==> config.mk <==
export PLATFORM = ihp-sg13g2
export DESIGN_NAME = uart_tx_feeder
export DESIGN_NICKNAME = d
export VERILOG_FILES = /design/src/rtl/uart_tx_feeder.sv
export SDC_FILE = /design/constraint.sdc
export NUM_CORES = 1
export LEC_CHECK = 0
export ABC_AREA = 1
export BUFFER_PORTS_ARGS = -buffer_cell sg13g2_buf_2
export CAP_MARGIN = 10
export CORE_UTILIZATION = 40
export DETAILED_ROUTE_END_ITERATION = 7
export GPL_TIMING_DRIVEN = 0
export HOLD_SLACK_MARGIN = 0.12
export PLACE_DENSITY_LB_ADDON = 0.3
export SLEW_MARGIN = 25
export SYNTH_ARGS = -nofsm -noshare
export SYNTH_HDL_FRONTEND = slang
export SYNTH_SLANG_ARGS = --single-unit
==> constraint.sdc <==
create_clock -name clk -period 1.8 [get_ports clk]
set_input_delay 0.45 -clock clk [delete_from_list [all_inputs] [get_ports clk]]
set_output_delay 0.45 -clock clk [all_outputs]
set_load 0.02 [all_outputs]
==> src/rtl/uart_tx_feeder.sv <==
`default_nettype none
// ============================================================================
//  Module   : uart_tx_feeder
//  Purpose  : Buffered byte source for a UART transmit byte interface.
//             Producers push bytes into a circular FIFO at full clock rate;
//             a three-state FSM drains it one byte at a time, holding the
//             transmit request until the UART reports busy, then waiting for
//             the UART to go idle before issuing the next byte.
//  Ports    : clk        - system clock, rising edge
//             reset      - asynchronous active-low reset
//             wr_en      - push wr_data this cycle
//             wr_data    - byte to transmit
//             full       - FIFO holds DEPTH bytes
//             empty      - FIFO holds no bytes
//             level      - bytes stored (byte in flight excluded)
//             overflow   - 1-cycle pulse: push dropped because FIFO full
//             idata      - byte presented to the UART
//             newTxData  - transmit request, held until UART raises txBusy
//             txBusy     - UART busy-transmitting flag
//             sent       - 1-cycle pulse: UART finished a byte
//             stall      - sticky: request outstanding for ACK_TIMEOUT cycles
//  Revision : 1.0 - initial release
// ============================================================================
module uart_tx_feeder #(
    parameter int DEPTH       = 16,
    parameter int AW          = 4,
    parameter int ACK_TIMEOUT = 1023
) (
    input  logic          clk,
    input  logic          reset,
    input  logic          wr_en,
    input  logic [7:0]    wr_data,
    output logic          full,
    output logic          empty,
    output logic [AW:0]   level,
    output logic          overflow,
    output logic [7:0]    idata,
    output logic          newTxData,
    input  logic          txBusy,
    output logic          sent,
    output logic          stall
);

    localparam int            CW        = $clog2(ACK_TIMEOUT + 1);
    localparam logic [AW:0]   c_depth   = (AW+1)'(DEPTH);
    localparam logic [CW-1:0] c_timeout = CW'(ACK_TIMEOUT);

    typedef enum logic [1:0] {
        S_IDLE      = 2'd0,
        S_ISSUE     = 2'd1,
        S_WAIT_DONE = 2'd2
    } state_t;

    state_t          r_state, w_state_nxt;

    logic [7:0]      r_mem [DEPTH];
    logic [AW-1:0]   r_wr_ptr, r_rd_ptr;
    logic [AW:0]     r_level, w_level_nxt;
    logic            r_full, r_empty, r_overflow;

    logic [7:0]      r_idata, w_idata_nxt;
    logic            r_new, w_new_nxt;
    logic            r_sent, w_sent_nxt;
    logic            r_stall, w_stall_nxt;
    logic [CW-1:0]   r_cnt, w_cnt_nxt;

    logic            w_pop;
    logic            w_push;

    // ------------------------------------------------------------------
    // FSM next-state and registered-output logic
    // ------------------------------------------------------------------
    always_comb begin
        w_state_nxt = r_state;
        w_idata_nxt = r_idata;
        w_new_nxt   = r_new;
        w_sent_nxt  = 1'b0;
        w_stall_nxt = r_stall;
        w_cnt_nxt   = r_cnt;
        w_pop       = 1'b0;
        case (r_state)
            S_IDLE: begin
                // A busy UART here means someone else is transmitting: hold off.
                if (!r_empty && !txBusy) begin
                    w_pop       = 1'b1;
                    w_idata_nxt = r_mem[r_rd_ptr];
                    w_new_nxt   = 1'b1;
                    w_cnt_nxt   = '0;
                    w_state_nxt = S_ISSUE;
                end
            end
            S_ISSUE: begin
                // The request is never withdrawn; the UART only accepts when
                // its line is idle, so we just keep asking.
                w_new_nxt = 1'b1;
                if (txBusy) begin
                    w_new_nxt   = 1'b0;
                    w_state_nxt = S_WAIT_DONE;
                end else if (r_cnt != c_timeout) begin
                    w_cnt_nxt = r_cnt + CW'(1);
                    if (w_cnt_nxt == c_timeout) begin
                        w_stall_nxt = 1'b1;
                    end
                end
            end
            S_WAIT_DONE: begin
                if (!txBusy) begin
                    w_sent_nxt  = 1'b1;
                    w_state_nxt = S_IDLE;
                end
            end
            default: begin
                w_state_nxt = S_IDLE;
            end
        endcase
    end

    // A push into a full FIFO still fits when the head leaves this same cycle.
    assign w_push = wr_en && (!r_full || w_pop);

    always_comb begin
        w_level_nxt = r_level;
        case ({w_push, w_pop})
            2'b10:   w_level_nxt = r_level + (AW+1)'(1);
            2'b01:   w_level_nxt = r_level - (AW+1)'(1);
            default: w_level_nxt = r_level;
        endcase
    end

    // ------------------------------------------------------------------
    // Storage array (no reset needed: contents are qualified by level)
    // ------------------------------------------------------------------
    always_ff @(posedge clk) begin
        if (w_push) begin
            r_mem[r_wr_ptr] <= wr_data;
        end
    end

    // ------------------------------------------------------------------
    // State, pointers, flags
    // ------------------------------------------------------------------
    always_ff @(posedge clk or negedge reset) begin
        if (!reset) begin
            r_state    <= S_IDLE;
            r_wr_ptr   <= '0;
            r_rd_ptr   <= '0;
            r_level    <= '0;
            r_full     <= 1'b0;
            r_empty    <= 1'b1;
            r_overflow <= 1'b0;
            r_idata    <= 8'h00;
            r_new      <= 1'b0;
            r_sent     <= 1'b0;
            r_stall    <= 1'b0;
            r_cnt      <= '0;
        end else begin
            r_state    <= w_state_nxt;
            r_idata    <= w_idata_nxt;
            r_new      <= w_new_nxt;
            r_sent     <= w_sent_nxt;
            r_stall    <= w_stall_nxt;
            r_cnt      <= w_cnt_nxt;
            if (w_push) begin
                r_wr_ptr <= r_wr_ptr + AW'(1);
            end
            if (w_pop) begin
                r_rd_ptr <= r_rd_ptr + AW'(1);
            end
            r_level    <= w_level_nxt;
            r_full     <= (w_level_nxt == c_depth);
            r_empty    <= (w_level_nxt == '0);
            r_overflow <= wr_en && r_full && !w_pop;
        end
    end

    assign full      = r_full;
    assign empty     = r_empty;
    assign level     = r_level;
    assign overflow  = r_overflow;
    assign idata     = r_idata;
    assign newTxData = r_new;
    assign sent      = r_sent;
    assign stall     = r_stall;

endmodule
`default_nettype wire
==> results.tsv <==
stage	metric	value	unit
routing	DRT Pass-1 Iters	5	
finish	Layout area overhead	22.5	%
placement	post-DP HPWL	25.0	mm
placement	Placement Cell Area	15900	um^2
worst_setup_path	CP endpoint kind	flop	
synthesis	post-synthesis cell type count	30	
worst_setup_path	CP cell instances	buf_1 -> buf_2 -> buf_1 -> buf_1 -> nand2b_1 -> nand3_1 -> nand3_1 -> nand3_1 -> a21oi_1 -> a21o_1	
clocking	htree depth	5	
timing	fin crit period	1.74	ns
finish	Post-Layout Inst Area	17600	um^2
global_routing	Congestion Overflow GR	0	
routing	Metal2 WL	16.3	mm
routing	WL Metal3	15.4	mm
worst_setup_path	Worst Path Required	2.06	ns
synthesis	Synth Instances	890	
global_routing	pin count of the biggest net entering global routing	17	
finish	most frequent cells in the layout	191 x nand2_1, 167 x dfrbpq_1, 150 x o21ai_1	
clocking	TritonCTS clock tree	built	
timing	actual slew at the worst max-slew pin	0.509	ns
worst_setup_path	CP Buf/Inv Count	4	
placement	IO Port Bufs	30	
timing	Setup WS post-layout	0.0641	ns
power	worst ir drop on vdd	42.6	mV
worst_setup_path	crit path DAT	2.00	ns
clocking	clock buffer depth	3	
routing	wire length per cell	28.8	um
finish	share of cells above drive strength 1	12.6	%
routing	Residual DRC	0	
timing	Clock Skew	0.0273	ns
worst_setup_path	crit-path max FO	8	
die	Die Y	224	um
worst_setup_path	Crit path largest cell delay	0.23	ns
clocking	Sink Count	167	
hold_path	class of the worst hold path	primary input to flop	
timing	final count of hold timing violations	0	
synthesis	average size of a mapped cell	16.1	um^2
timing	final setup fails	0	
timing	Slew HR	79.7	%
timing	RSZ-0062 raised after global routing	false	
placement	pre-CTS WS	-0.266	ns
global_routing	vias in the first global route	6919	
finish	antenna fix cells	0	
worst_setup_path	kind of critical path	flop to flop	
flow_run	Max Cap Violations	0	
clocking	hold bufs inserted after CTS	0	
synthesis	#FFs+latches synth	167	
finish	final core occ	50.2	%
global_routing	initial antenna violation count	0	
outcome	status	complete, but fails checks	
worst_setup_path	Worst path slowest cell	buf_1	
die	Rows	49	
die	core area	35000	um^2
worst_setup_path	crit start category	flop	
die	die area	50400	um^2
timing	max-fanout violation count	1	
power	LEAKAGE	1190	nW
die	# IOs	31	
global_routing	first-pass GRT wire length	49.9	mm
timing	Setup Total Neg Slack	0	ns
routing	via count	7003	
die	Tapcell Cnt	0	
synthesis	YS warnings	1	
synthesis	Mapped Area	14400	um^2
timing	Peak Freq	576	MHz
routing	WL final	33.5	mm
die	initial core utilization	41.0	%
outcome	failing checks	fanout limit	
timing	Pins Over Slew Limit	0	
die	die width	224	um
clocking	Clk pin slew, worst setup/hold paths	0.02	ns
synthesis	sequential share of the synthesized area	57.0	%
finish	Filler cells	2023	
worst_setup_path	top cell family by delay on the critical path	buffers and inverters	
power	PD cells	901	nW/um^2
finish	final net count	1170	
finish	most common cell after layout, fill and taps aside	nand2_1	
clocking	Worst-Skew Late Latency	0.39	ns
timing	fin crit share	96.4	%
routing	DRT iter0 DRCs	546	
routing	via-per-instance ratio	6.02	
routing	wire length on Metal4	1.70	mm
clocking	CTS root buffer	buf_8	
global_routing	total track usage	8.89	%
routing	number of nets still failing antenna checks after routing	0	
clocking	CTS Buf Count	49	
placement	GP Congestion	0.510	
[state kept, by name, summed over array words and instances, names as in the netlist]
| signal | count |
|---|---|
| full | 1 |
| stall | 1 |
| r_state | 2 |
| overflow | 1 |
| idata | 8 |
| r_cnt | 10 |
| r_rd_ptr | 4 |
| r_mem | 128 |
| newTxData | 1 |
| empty | 1 |
| r_wr_ptr | 4 |
| level | 5 |
| sent | 1 |
[cells by family after synthesis]
family	after synthesis	share of synthesized area, %
flops	167	57.0
simple gates	402	23.4
compound gates	215	14.1
xor+xnor	6	0.607
buf+inv	99	4.83
other cells	1	0.0506
[power by group]
part	switching (mW)	internal [mW]	total, mW
clock	1.23	2.65	3.88
combinational	2.67	1.51	4.19
sequential	0.565	7.21	7.78
total	4.47	11.4	15.8
[cell usage after synthesis, drive strengths merged]
cell / number / area [um^2]
nand3: 73 / 662
nand3b: 2 / 25.4
tiehi: 1 / 7.26
nor3: 7 / 99.8
a21oi: 41 / 377
inv: 48 / 269
buf: 51 / 425
dfrbpq: 167 / 8180
a221oi: 5 / 72.6
a21o: 6 / 76.2
nor2: 35 / 272
nand2b: 57 / 528
a22oi: 13 / 141
nor2b: 7 / 63.5
and2: 3 / 27.2
or2: 1 / 9.07
nand4: 2 / 21.8
nand2: 215 / 1650
o21ai: 150 / 1360
xnor2: 6 / 87.1
[layout make-up]
| type | count | area, um^2 | area share, % |
|---|---|---|---|
| plain buffers | 51 | 425 | 2.41 |
| flip-flops and latches | 167 | 8180 | 46.5 |
| clock buffers | 49 | 1500 | 8.55 |
| multi-input cells | 623 | 5470 | 31.1 |
| tie cells | 128 | 929 | 5.28 |
| repair buffers | 90 | 769 | 4.37 |
| clock inverters | 7 | 38.1 | 0.217 |
| inverters | 48 | 269 | 1.53 |
[layer usage]
layer | vias to the layer above | share of wire [%] | GRT usage [%]
Metal3 | 218 | 46 | 14.6
Metal4 | 4 | 5.1 | 0.139
Metal5 | - | 0.17 | 0
Metal1 | 3524 | - | -
Metal2 | 3257 | 49 | 21.6
[what timing repair did]
item / CTS / global route
pin swaps: 0 / 4
setup buffers: 0 / 5
resized for setup: 1 / 6
setup endpoints to repair: 7 / 54
[metrics by stage]
step	instances	hold WS [ns]	total power, mW
after detailed placement	1102	0.279	11.8
after floorplan	1017	0.266	10.3
after CTS	1158	0.224	15.7
final	1163	0.242	15.8
after global routing	1163	0.190	16.6
after global placement	1047	0.274	11.5
[final timing paths]
check / from / end / slack, ns / depth (start not counted)
min in group asynchronous: reset / r_cnt[7]$_DFFE_PN0P_ / 0.45 / 2
worst max register to register: r_rd_ptr[0]$_DFFE_PN0P_ / idata[3]$_DFFE_PN0P_ / 0.06 / 10
worst min-delay path: txBusy / sent$_DFF_PN0_ / 0.24 / 2
worst min register to register: r_mem[8][3]$_DFFE_PP_ / r_mem[8][3]$_DFFE_PP_ / 0.29 / 2
max in group asynchronous: reset / r_wr_ptr[0]$_DFFE_PN0P_ / 0.95 / 3
worst max-delay path: r_rd_ptr[0]$_DFFE_PN0P_ / idata[3]$_DFFE_PN0P_ / 0.06 / 10
No activity file was read; power rests on OpenSTA's default activity.
